==> config.mk <==
export PLATFORM = ihp-sg13g2
export DESIGN_NAME = caster_bus_dispatcher
export DESIGN_NICKNAME = d
export VERILOG_FILES = /design/src/rtl/caster_pkg.sv /design/src/rtl/caster_id_table.sv /design/src/rtl/caster_bus_dispatcher.sv
export SDC_FILE = /design/constraint.sdc
export NUM_CORES = 1
export LEC_CHECK = 0
export BUFFER_PORTS_ARGS = -buffer_cell sg13g2_buf_4
export CAP_MARGIN = 25
export CORE_MARGIN = 24
export CORE_UTILIZATION = 55
export DETAILED_ROUTE_END_ITERATION = 16
export PLACE_DENSITY = 0.79
export REMOVE_ABC_BUFFERS = 1
export SETUP_SLACK_MARGIN = 0.1
export SYNTH_ARGS = -nofsm -noshare
export SYNTH_HDL_FRONTEND = slang
export SYNTH_SLANG_ARGS = --single-unit
==> constraint.sdc <==
create_clock -name clk -period 2.9 [get_ports clk]
set_input_delay 0.58 -clock clk [delete_from_list [all_inputs] [get_ports clk]]
set_output_delay 0.58 -clock clk [all_outputs]
set_load 0.05 [all_outputs]
==> src/rtl/caster_pkg.sv <==
// Shared types and constants for the caster row bus dispatcher.
//   dispatch_state_e : dispatcher FSM states
//   tag_t / data_t   : tag and payload types at the default row geometry
//   PKT_CNT_W        : width of the delivered-packet counter
package caster_pkg;

    localparam int DATA_WIDTH_DEF = 16;
    localparam int NUM_COL_DEF    = 4;
    localparam int TAG_W_DEF      = $clog2(NUM_COL_DEF);
    localparam int PKT_CNT_W      = 16;

    typedef logic [TAG_W_DEF-1:0]      tag_t;
    typedef logic [DATA_WIDTH_DEF-1:0] data_t;

    typedef enum logic [1:0] {
        IDLE   = 2'd0,
        HOLD   = 2'd1,
        SETTLE = 2'd2
    } dispatch_state_e;

endpackage

==> src/rtl/caster_id_table.sv <==
// Per-column caster ID register file with write decode and match-mask generation.
// Ports:
//   clk, rstn   : clock, asynchronous active-low reset (table reverts to identity)
//   we          : write strobe (already qualified by the caller's handshake)
//   col, id_in  : column to program and its new ID
//   match_tag   : tag compared against every column's ID
//   id_out      : packed IDs, column c at [c*TAG_W +: TAG_W]
//   mask        : mask[c] = (id[c] == match_tag)
//   col_ok      : col addresses an existing column
module caster_id_table
    import caster_pkg::*;
#(
    parameter int NUM_COL = NUM_COL_DEF,
    parameter int TAG_W   = $clog2(NUM_COL)
) (
    input  logic                     clk,
    input  logic                     rstn,
    input  logic                     we,
    input  logic [TAG_W-1:0]         col,
    input  logic [TAG_W-1:0]         id_in,
    input  logic [TAG_W-1:0]         match_tag,
    output logic [NUM_COL*TAG_W-1:0] id_out,
    output logic [NUM_COL-1:0]       mask,
    output logic                     col_ok
);

    localparam logic [TAG_W:0] NUM_COL_L = (TAG_W+1)'(NUM_COL);

    logic [TAG_W-1:0] id_r [NUM_COL];

    // Out-of-range columns can only exist when NUM_COL is not a power of two.
    assign col_ok = ({1'b0, col} < NUM_COL_L);

    // ID register file; reset restores the identity mapping id[c] = c.
    always_ff @(posedge clk or negedge rstn) begin
        if (!rstn) begin
            for (int c = 0; c < NUM_COL; c++) begin
                id_r[c] <= TAG_W'(c);
            end
        end else if (we && col_ok) begin
            id_r[col] <= id_in;
        end else begin
            id_r <= id_r;
        end
    end

    // Flatten the table and compare every entry against the bus tag.
    always_comb begin
        id_out = '0;
        mask   = '0;
        for (int c = 0; c < NUM_COL; c++) begin
            id_out[c*TAG_W +: TAG_W] = id_r[c];
            mask[c]                  = (id_r[c] == match_tag);
        end
    end

endmodule

==> src/rtl/caster_bus_dispatcher.sv <==
// Drives one row of PE casters: holds one tagged packet and broadcasts it on the
// row bus in a single cycle once every caster whose ID matches the tag is ready.
// Ports:
//   clk, rstn                  : clock, asynchronous active-low reset
//   s_valid/s_ready/s_tag/s_data : upstream packet stream
//   cfg_we/cfg_col/cfg_id/cfg_ready : ID table programming
//   id_out                     : current per-column IDs
//   caster_ready               : per-column readiness from the casters
//   bus_en/bus_tag/bus_data    : shared row bus
//   drop_pulse                 : packet discarded (no column matched)
//   stall_err/err_clr          : sticky timeout flag and its clear
//   pkt_cnt                    : delivered-packet counter (wraps)
module caster_bus_dispatcher
    import caster_pkg::*;
#(
    parameter int DATA_WIDTH = DATA_WIDTH_DEF,
    parameter int NUM_COL    = NUM_COL_DEF,
    parameter int TAG_W      = $clog2(NUM_COL),
    parameter int TIMEOUT    = 1024
) (
    input  logic                     clk,
    input  logic                     rstn,
    input  logic                     s_valid,
    output logic                     s_ready,
    input  logic [TAG_W-1:0]         s_tag,
    input  logic [DATA_WIDTH-1:0]    s_data,
    input  logic                     cfg_we,
    input  logic [TAG_W-1:0]         cfg_col,
    input  logic [TAG_W-1:0]         cfg_id,
    output logic                     cfg_ready,
    output logic [NUM_COL*TAG_W-1:0] id_out,
    input  logic [NUM_COL-1:0]       caster_ready,
    output logic                     bus_en,
    output logic [TAG_W-1:0]         bus_tag,
    output logic [DATA_WIDTH-1:0]    bus_data,
    output logic                     drop_pulse,
    output logic                     stall_err,
    input  logic                     err_clr,
    output logic [PKT_CNT_W-1:0]     pkt_cnt
);

    // Counter saturates at TIMEOUT so the stall flag is raised exactly once per stall.
    localparam int               WC_W      = $clog2(TIMEOUT + 1);
    localparam logic [WC_W-1:0]  WAIT_MAX  = WC_W'(TIMEOUT);
    localparam logic [WC_W-1:0]  WAIT_LAST = WC_W'(TIMEOUT - 1);

    dispatch_state_e         state_r, state_nxt_s;
    logic [TAG_W-1:0]        bus_tag_r;
    logic [DATA_WIDTH-1:0]   bus_data_r;
    logic [WC_W-1:0]         wait_cnt_r;
    logic                    stall_err_r;
    logic [PKT_CNT_W-1:0]    pkt_cnt_r;
    logic                    drop_pulse_r;

    logic                    hold_valid_s;
    logic [NUM_COL-1:0]      mask_s;
    logic                    col_ok_s;
    logic                    fire_s;
    logic                    drop_s;
    logic                    s_ready_s;
    logic                    cfg_ready_s;
    logic                    accept_s;

    caster_id_table #(
        .NUM_COL (NUM_COL),
        .TAG_W   (TAG_W)
    ) u_id_table (
        .clk       (clk),
        .rstn      (rstn),
        .we        (cfg_we & cfg_ready_s),
        .col       (cfg_col),
        .id_in     (cfg_id),
        .match_tag (bus_tag_r),
        .id_out    (id_out),
        .mask      (mask_s),
        .col_ok    (col_ok_s)
    );

    assign hold_valid_s = (state_r == HOLD);
    // Transfer only when every targeted caster is ready, so no partial multicast.
    assign fire_s   = hold_valid_s & (|mask_s) & (&(caster_ready | ~mask_s));
    assign drop_s   = hold_valid_s & ~(|mask_s);
    assign accept_s = s_valid & s_ready_s;

    // Next-state and handshake decode; a config write wins over a packet in IDLE.
    always_comb begin
        state_nxt_s = state_r;
        s_ready_s   = 1'b0;
        cfg_ready_s = 1'b0;
        case (state_r)
            IDLE: begin
                cfg_ready_s = 1'b1;
                s_ready_s   = ~cfg_we;
                if (cfg_we && col_ok_s) begin
                    state_nxt_s = SETTLE;
                end else if (s_valid && !cfg_we) begin
                    state_nxt_s = HOLD;
                end else begin
                    state_nxt_s = IDLE;
                end
            end
            HOLD: begin
                s_ready_s = fire_s | drop_s;
                if (fire_s || drop_s) begin
                    state_nxt_s = s_valid ? HOLD : IDLE;
                end else begin
                    state_nxt_s = HOLD;
                end
            end
            SETTLE: begin
                state_nxt_s = IDLE;
            end
            default: begin
                state_nxt_s = IDLE;
            end
        endcase
    end

    // State register.
    always_ff @(posedge clk or negedge rstn) begin
        if (!rstn) begin
            state_r <= IDLE;
        end else begin
            state_r <= state_nxt_s;
        end
    end

    // Hold register: loaded on acceptance, keeps its last value otherwise.
    always_ff @(posedge clk or negedge rstn) begin
        if (!rstn) begin
            bus_tag_r  <= '0;
            bus_data_r <= '0;
        end else if (accept_s) begin
            bus_tag_r  <= s_tag;
            bus_data_r <= s_data;
        end else begin
            bus_tag_r  <= bus_tag_r;
            bus_data_r <= bus_data_r;
        end
    end

    // Wait counter: restarts on every packet boundary, saturates while stalled.
    always_ff @(posedge clk or negedge rstn) begin
        if (!rstn) begin
            wait_cnt_r <= '0;
        end else if (accept_s || fire_s || drop_s) begin
            wait_cnt_r <= '0;
        end else if (hold_valid_s && (wait_cnt_r != WAIT_MAX)) begin
            wait_cnt_r <= wait_cnt_r + WC_W'(1);
        end else begin
            wait_cnt_r <= wait_cnt_r;
        end
    end

    // Sticky stall flag; setting beats a simultaneous clear.
    always_ff @(posedge clk or negedge rstn) begin
        if (!rstn) begin
            stall_err_r <= 1'b0;
        end else if (hold_valid_s && !fire_s && !drop_s && (wait_cnt_r == WAIT_LAST)) begin
            stall_err_r <= 1'b1;
        end else if (err_clr) begin
            stall_err_r <= 1'b0;
        end else begin
            stall_err_r <= stall_err_r;
        end
    end

    // Delivered-packet counter and registered drop indication.
    always_ff @(posedge clk or negedge rstn) begin
        if (!rstn) begin
            pkt_cnt_r    <= '0;
            drop_pulse_r <= 1'b0;
        end else begin
            pkt_cnt_r    <= pkt_cnt_r + PKT_CNT_W'(fire_s);
            drop_pulse_r <= drop_s;
        end
    end

    assign s_ready    = s_ready_s;
    assign cfg_ready  = cfg_ready_s;
    assign bus_en     = fire_s;
    assign bus_tag    = bus_tag_r;
    assign bus_data   = bus_data_r;
    assign drop_pulse = drop_pulse_r;
    assign stall_err  = stall_err_r;
    assign pkt_cnt    = pkt_cnt_r;

endmodule

==> flow_metrics.tcl, run 1 <==
set metrics [dict create \
    wl_per_cell_um 26.8 \
    drive_above_1_share_pct 21.2 \
    rsz0062_at_grt "false" \
    synth_area_leader_cell "dfrbpq_1" \
    portBuffers 77 \
    r2r_end "bus_data[0]$_DFFE_PN0P_" \
    drv_fanout 1 \
    multi_input_area_mm2 0.00267 \
    finalMaxSlewViolations 0 \
    grt-ovfl-total 0 \
    antenna_cells 0 \
    htreeDepth 4 \
    cts_tree "built" \
    cts_hold_buf 0 \
    fin_nets 475 \
    hold_viol 0 \
    drt_iter0_drc 212 \
    rows 26 \
    drcViolationCount 0 \
    antenna_found_initial 0 \
    netlist_area_mm2 0.00580 \
    power_frac_clock_pct 17.7 \
    core_mm2 0.0101 \
    cts.clk_slew.worst_paths_ps 30 \
    drtAntennaViolNets 0 \
    tap_cells 0 \
    clockRootBuffer "buf_4" \
    p_leak_nw 232 \
    dieArea_mm2 0.0227 \
    clock_path_buffers 2 \
    avgViaCountPerCell 6.28 \
    regArea_mm2 0.00279 \
    first_pass_iters 4 \
    io_pins 78 \
    sw_frac_of_total_pct 35.5 \
    synthTopCellsByCount "dfrbpq_1 (57), nand4_1 (49), nand2_1 (32)" \
    num_vias 2819 \
    p_comb_share_pct 41.7 \
    grt_pass1_vias 2895 \
    setup_violations 0 \
    tightest_slew_ps 290 \
    ys.flop_type "dfrbpq_1" \
    cp.required_ps 2320 \
    r2r_start "bus_tag[0]$_DFFE_PN0P_" \
    power_density_mw_per_mm2 506 \
    synth-seq-cells 57 \
    synthCells 337 \
    dp.final_hpwl_um 9630 \
    grt_max_degree 17 \
    crit_arrival_ps 1560 \
    cts_sinks 57 \
    die_h_um 151 \
    cts_made_buffers 17 \
    place.gp.congestion 0.522 \
    vdd_drop_max_mv 11.1 \
    die_w_um 151 \
    worst_clock_skew_ps 3.30 \
    drv_cap 0 \
    yosysWarnings 1 \
    yosysTopAreaCellShare_pct 48.1 \
    seqPwrFrac_pct 40.6 \
    cts_setup_buffers 0 \
    violations "max-fanout violations" \
    tns_ps 0 \
    synthTopCellsByArea "dfrbpq_1 (48%), nand4_1 (9.2%), xnor2_1 (5.5%)" \
    min_to "pkt_cnt[15]$_DFF_PN0_" \
    syn2layout_area_growth_pct 25.9 \
    syn_avg_cell_area_um2 17.2 \
    p_switching_mw 1.31 \
    crit_type "reg2out" \
    ys_types 27 \
    max_slew_margin_pct 88.5 \
    yosysMostFrequentCell "dfrbpq_1" \
    endpoint_kind "primary output" \
    grt_pass1_wl_um 19200 \
    rr_worst_depth 8 \
    start_util_pct 57.5 \
    yosysSeqAreaShare_pct 48.1 \
    clk_latency_ps 320 \
    cts_resized 0 \
    grt_use_total_pct 7.63 \
    post-route-min-period_ps 2140 \
    outcome "finished, violations left" \
    cp_max_fo 8 \
    p_int_mw 2.38 \
    fillers 440 \
    hp-start "pkt_cnt[15]$_DFF_PN0_" \
    fin_crit_sh_pct 73.9 \
    max_freq_mhz 466 \
    hold_path.class "reg2reg" \
    wl_um 12000 \
    start_kind "register" \
    totalPowerFinal_mw 3.69 \
    reg2reg_setup_slack_ps 1250 \
    worstHoldPathCells 1 \
]
[how the worst max path moves through the flow]
stage                    to  depth (start not counted)              startpoint
floorplan           s_ready                          4         caster_ready[0]
global placement    s_ready                          7         caster_ready[0]
detailed placement  s_ready                          7         caster_ready[0]
CTS                 s_ready                          7  bus_tag[1]$_DFFE_PN0P_
global route        s_ready                          7  bus_tag[1]$_DFFE_PN0P_
finish              s_ready                          7  bus_tag[0]$_DFFE_PN0P_
[worst max-delay path, cell delays in order (launching register included)]
cell	delay [ps]
dfrbpq_1	300
xnor2_1	150
nand3b_1	60
and4_1	240
buf_1	180
nand2_1	80
a21oi_1	90
buf_4	150
[through the flow]
step           setup WS (ps)  hold slack, ps  instances  utilization, %  cell area, um^2
2_1_floorplan            574             282        311               -             5490
3_3_place_gp             927             279        425            68.1             6870
3_5_place_dp             902             278        425            68.1             6870
4_1_cts                  762             287        449            72.4             7300
5_1_grt                  620             297        449            72.4             7300
6_report                 756             283        449            72.4             7300
[metal layers]
metal	global-route usage, %	routed length [um]	up-vias
Metal5	0	0	-
Metal4	0.226	407	0
Metal3	11.4	5120	74
Metal2	20.0	6510	1273
Metal1	-	-	1472
[cell usage in the layout, fill, tap and decap left out, drive strengths merged]
master  netlist  routed
buf          26     131
dfrbpq       57      57
nand4        49      49
nand2        32      32
nand3b       24      24
nor2b        23      23
xnor2        22      22
a22oi        20      20
nor2         15      15
xor2         13      13
nand3        12      12
inv           4      11
and2          7       7
and4          5       5
nor3          5       5
o21ai         5       5
and3          4       4
mux2          4       4
nand2b        3       3
a21oi         2       2
or2           2       2
nor4          2       2
a21o          1       1
[registers in the layout (all words and copies together) (netlist names)]
name and count:
pkt_cnt 16, u_id_table.id_out 8, state_r 2, bus_tag 2
bus_data 16, drop_pulse 1, stall_err 1, wait_cnt_r 11
[cell families after synthesis]
| family | Yosys count | share of synthesized area (%) |
|---|---|---|
| and+or+nand+nor | 183 | 31.0 |
| DFF | 57 | 48.1 |
| xor gates and xnor gates | 35 | 8.75 |
| buffers and inverters | 30 | 5.82 |
| AOI/OAI and AO/OA | 28 | 5.05 |
| muxes | 4 | 1.25 |
[power by group through the flow]
stage	Combinational, mW	Clock [mW]	Sequential, mW
floorplan	0.733	0	1.74
global placement	1.50	0	1.50
global route	1.66	0.708	1.52
detailed placement	1.54	0	1.51
CTS	1.54	0.666	1.50
finish	1.54	0.652	1.50
[cell type report]
class,instances,area share [%]
clock buffers,17,5.37
clock inverters,7,0.522
inverters,4,0.298
multi-input cells,250,36.6
flip-flops and latches,57,38.2
repair buffers,114,19.0
Note: power is estimated with default switching activity, not from simulation.
==> inputs of run 2 (changes only) <==
CORE_UTILIZATION = 50   (was 55)
PLACE_DENSITY = 0.75   (was 0.79)
clock period = 1.8 ns   (was 2.9 ns; I/O delays follow)
==> flow_metrics.tcl, run 2 (same netlist as run 1, synthesis figures left out) <==
set metrics [dict create \
    grt_max_degree 17 \
    outcome "finished, violations left" \
    setup_violations 0 \
    grt_util_metal3_pct 11.2 \
    portBuffers 77 \
    hold_path.class "in2reg" \
    start_util_pct 52.9 \
    fin_crit_sh_pct 89.3 \
    num_vias 2846 \
    max_freq_mhz 622 \
    regArea_mm2 0.00280 \
    clockRootBuffer "buf_4" \
    tap_cells 0 \
    drive_above_1_share_pct 22.4 \
    power_density_mw_per_mm2 812 \
    drt_iter0_drc 216 \
    place.gp.congestion 0.541 \
    worst_clock_skew_ps 3.42 \
    antenna_found_initial 0 \
    top_usage_layer "Metal2" \
    syn2layout_area_growth_pct 27.7 \
    dieArea_mm2 0.0243 \
    dp_cells 428 \
    reg2reg_setup_slack_ps 370 \
    grt_use_total_pct 7.13 \
    crit_type "reg2out" \
    htreeDepth 4 \
    rsz0062_at_grt "false" \
    finalMaxSlewViolations 0 \
    fillers 527 \
    grt-ovfl-total 0 \
    dp.final_hpwl_um 9710 \
    die_h_um 156 \
    cp.required_ps 1440 \
    stdcell_area_mm2 0.00741 \
    violations "max-fanout violations" \
    antenna_cells 0 \
    io_pins 78 \
    cts_sinks 57 \
    grt_pass1_vias 2870 \
    cts_tree "built" \
    totalPowerFinal_mw 6.01 \
    post-route-min-period_ps 1610 \
    hold_viol 0 \
    vdd_drop_max_mv 11.5 \
    clk_latency_ps 320 \
    drv_fanout 1 \
    layout_commonest_cell "buf_4" \
    first_pass_iters 4 \
    endpoint_kind "primary output" \
    max_slew_margin_pct 88.2 \
    dpl_cell_area_mm2 0.00690 \
    cts.clk_slew.worst_paths_ps 30 \
    core_mm2 0.0110 \
    multi_input_area_mm2 0.00269 \
    drv_cap 0 \
    p_leak_nw 276 \
    clock_path_buffers 2 \
    wl_per_cell_um 26.8 \
    wl_um 12300 \
    grt_util_metal2_pct 18.0 \
    grt_use_metal4_pct 0.0378 \
    fin_nets 485 \
    drcViolationCount 0 \
    drtAntennaViolNets 0 \
    cts_made_buffers 17 \
    die_w_um 156 \
    grt_pass1_wl_um 19300 \
    cp_max_fo 6 \
    tightest_slew_ps 296 \
    avgViaCountPerCell 6.20 \
    most-common-layout-cells "buf_4 (77), dfrbpq_1 (55), nand4_1 (49), buf_1 (45), nand2_1 (31)" \
    rows 27 \
    start_kind "register" \
    crit_arrival_ps 1250 \
    finalNonFillerCells 459 \
    final_core_util_pct 67.5 \
]
run 2: cell count changes in the layout (fill, tap and decap cells not counted):
cell,delta
buf_1,+8
a21oi_1,-2
a21oi_2,+2
buf_2,+2
dfrbpq_1,-2
dfrbpq_2,+2
and4_1,-1
and4_2,+1
buf_4,-1
buf_8,+1
nand2_1,-1
nand2_2,+1
run 2: final timing paths:
kind,start,end,cells past startpoint
min in group asynchronous,rstn,pkt_cnt[15]$_DFF_PN0_,1
min reg2reg,pkt_cnt[15]$_DFF_PN0_,pkt_cnt[15]$_DFF_PN0_,1
min,cfg_id[1],u_id_table.id_out[7]$_DFFE_PN1P_,2
max in group asynchronous,rstn,bus_data[7]$_DFFE_PN0P_,3
max,bus_tag[0]$_DFFE_PN0P_,bus_en,5
max reg2reg,bus_tag[0]$_DFFE_PN0P_,bus_data[11]$_DFFE_PN0P_,8
run 2: metrics by stage:
step | TNS [ps] | hold slack [ps] | worst slack (ps)
floorplan | -394 | 282 | -262
global placement | 0 | 280 | 310
detailed placement | 0 | 278 | 258
CTS | 0 | 193 | 127
global route | 0 | 186 | 86.1
finish | 0 | 205 | 193
run 2: final cells by class:
class | instances | share of cell area, %
inverter | 4 | 0.294
sequential | 57 | 37.7
clock inverter | 7 | 0.514
multi-input combinational | 250 | 36.3
timing repair buffer | 124 | 19.9
clock buffer | 17 | 5.29
run 2: layer usage:
layer   up-vias  wire length [um]
Metal3       79              5440
Metal5        -                 0
Metal2     1266              6370
Metal4        0               469
Metal1     1501                 -
run 2: critical path: stages (launching register included):
cell and delay [ps]:
dfrbpq_2 230, xor2_1 160, a22oi_1 150, a21oi_2 110
and2_1 130, buf_4 140
run 2: timing repair:
item	4_1_cts	5_1_grt
hold buffers	0	0
resized for setup	4	3
setup endpoints to repair	2	2
setup buffers	2	5
pin swaps	1	7
run 2: power breakdown:
group	switching, mW	internal (mW)	total, mW
clock network	0.362	0.679	1.04
registers	0.231	2.18	2.41
logic	1.52	1.05	2.57
total	2.11	3.90	6.01
==> inputs of run 3 (changes only) <==
CORE_MARGIN = 17   (was 24)
==> flow_metrics.tcl, run 3 (same netlist as run 1, synthesis figures left out) <==
set metrics [dict create \
    outcome "finished, violations left" \
    violations "max-fanout violations" \
    most-common-layout-cells "buf_4 (78), dfrbpq_1 (55), nand4_1 (49), buf_1 (43), nand2_1 (31)" \
    grt_pass1_vias 2933 \
    fin_nets 486 \
    slowest_stage "and4_2" \
    cp_cell_sequence "xor2_1 > nand3b_1 > and4_2 > and2_1 > buf_4" \
    max_slew_margin_pct 87.6 \
    grt_pass1_wl_um 18500 \
    cts_hold_buf 0 \
    cts.clk_slew.worst_paths_ps 30 \
    layout_commonest_cell "buf_4" \
    cts_tree "built" \
    die_w_um 142 \
    place.gp.congestion 0.550 \
    io_pins 78 \
    setup_violations 0 \
    hold_viol 0 \
    tightest_slew_ps 310 \
    syn2layout_area_growth_pct 28.0 \
    drv_cap 0 \
    finalMaxSlewViolations 0 \
    dieArea_mm2 0.0201 \
    wl_um 11700 \
    cp.required_ps 1440 \
    avgViaCountPerCell 6.29 \
    dr_wl_metal4_um 389 \
    totalPowerFinal_mw 6.06 \
    crit_arrival_ps 1250 \
    rows 28 \
    crit_buf_inv 1 \
    grt_max_degree 17 \
    endpoint_kind "primary output" \
    antenna_cells 0 \
    wl_metal2_um 6140 \
    start_kind "register" \
    path_delay_family "simple AND/OR/NAND/NOR gates" \
    worstHoldPathCells 2 \
    start_util_pct 51.2 \
    post-route-min-period_ps 1610 \
    drtAntennaViolNets 0 \
    crit_type "reg2out" \
    clock_path_buffers 2 \
    cts_made_buffers 17 \
    hold_path.class "in2reg" \
    tap_cells 0 \
    first_pass_iters 4 \
    vdd_drop_max_mv 8.83 \
    power_density_mw_per_mm2 816 \
    path_depth 5 \
    grt-ovfl-total 0 \
    cts_sinks 57 \
    core_mm2 0.0113 \
    wl_per_cell_um 25.5 \
    cp_max_fo 6 \
    rsz0062_at_grt "false" \
    p_leak_nw 294 \
    max_freq_mhz 620 \
    antenna_found_initial 0 \
    tns_ps 0 \
    dp.final_hpwl_um 9020 \
    crit_path_max_incr_delay_ps 240 \
    drcViolationCount 0 \
    clk_latency_ps 330 \
    final_core_util_pct 65.6 \
    dp_cells 428 \
    grt_use_total_pct 8.21 \
    wl_metal3_um 5210 \
    portBuffers 77 \
    clockRootBuffer "buf_4" \
    drv_fanout 1 \
    drive_above_1_share_pct 23.0 \
    fin_crit_sh_pct 89.6 \
    die_h_um 142 \
    finalNonFillerCells 460 \
    drt_iter0_drc 206 \
    htreeDepth 4 \
    worst_clock_skew_ps 5.78 \
    rr_worst_depth 8 \
    num_vias 2895 \
]
[run 3: what timing repair did]
item,CTS,global route
setup buffers,0,8
hold endpoints to repair,0,0
pin swaps,0,5
resized for setup,6,1
endpoints found under the setup margin,2,2
[run 3: worst register-to-register path, stage delays in order (launching register included)]
cell and delay [ps]:
dfrbpq_2 230, xor2_1 120, nand3b_1 70, and4_2 240, buf_1 90, buf_1 150, buf_1 180, nand4_1 140
xnor2_1 120
[run 3: path summary, 6_finish.rpt]
kind | startpoint | endpoint | slack [ps]
max | bus_tag[0]$_DFFE_PN0P_ | bus_en | 190
min | cfg_id[0] | u_id_table.id_out[2]$_DFFE_PN1P_ | 200
max reg2reg | bus_tag[0]$_DFFE_PN0P_ | pkt_cnt[12]$_DFF_PN0_ | 350
min reg2reg | pkt_cnt[15]$_DFF_PN0_ | pkt_cnt[15]$_DFF_PN0_ | 290
max in group asynchronous | rstn | bus_data[6]$_DFFE_PN0P_ | 1040
min in group asynchronous | rstn | pkt_cnt[0]$_DFF_PN0_ | 240
[run 3: power breakdown]
group          internal, mW  switching, mW  total [mW]
combinational          1.08           1.51        2.60
sequential             2.18          0.234        2.41
clock                 0.680          0.374        1.05
total                  3.94           2.12        6.06
[run 3: cell type report]
type / count / area [um^2]
multi-input combinational: 250 / 2690
sequential: 57 / 2800
inverter: 4 / 21.8
clock inverter: 7 / 38.1
clock buffer: 17 / 392
fill: 576 / 3900
timing repair buffer: 125 / 1490
[run 3: layer usage]
layer   share of wire, %  track usage [%]  vias up
Metal1                 -                -     1495
Metal2                52             20.6     1315
Metal3                44             12.9       85
Metal4               3.3            0.139        0
Metal5                 0                0        -
[run 3: metrics by stage]
stage / cell area, um^2 / setup WS, ps / hold slack, ps
after global routing: 7430 / 93.3 / 175
final: 7430 / 187 / 198
after global placement: 6910 / 353 / 279
after floorplan: 5490 / -262 / 282
after CTS: 7370 / 126 / 184
after detailed placement: 6910 / 311 / 286
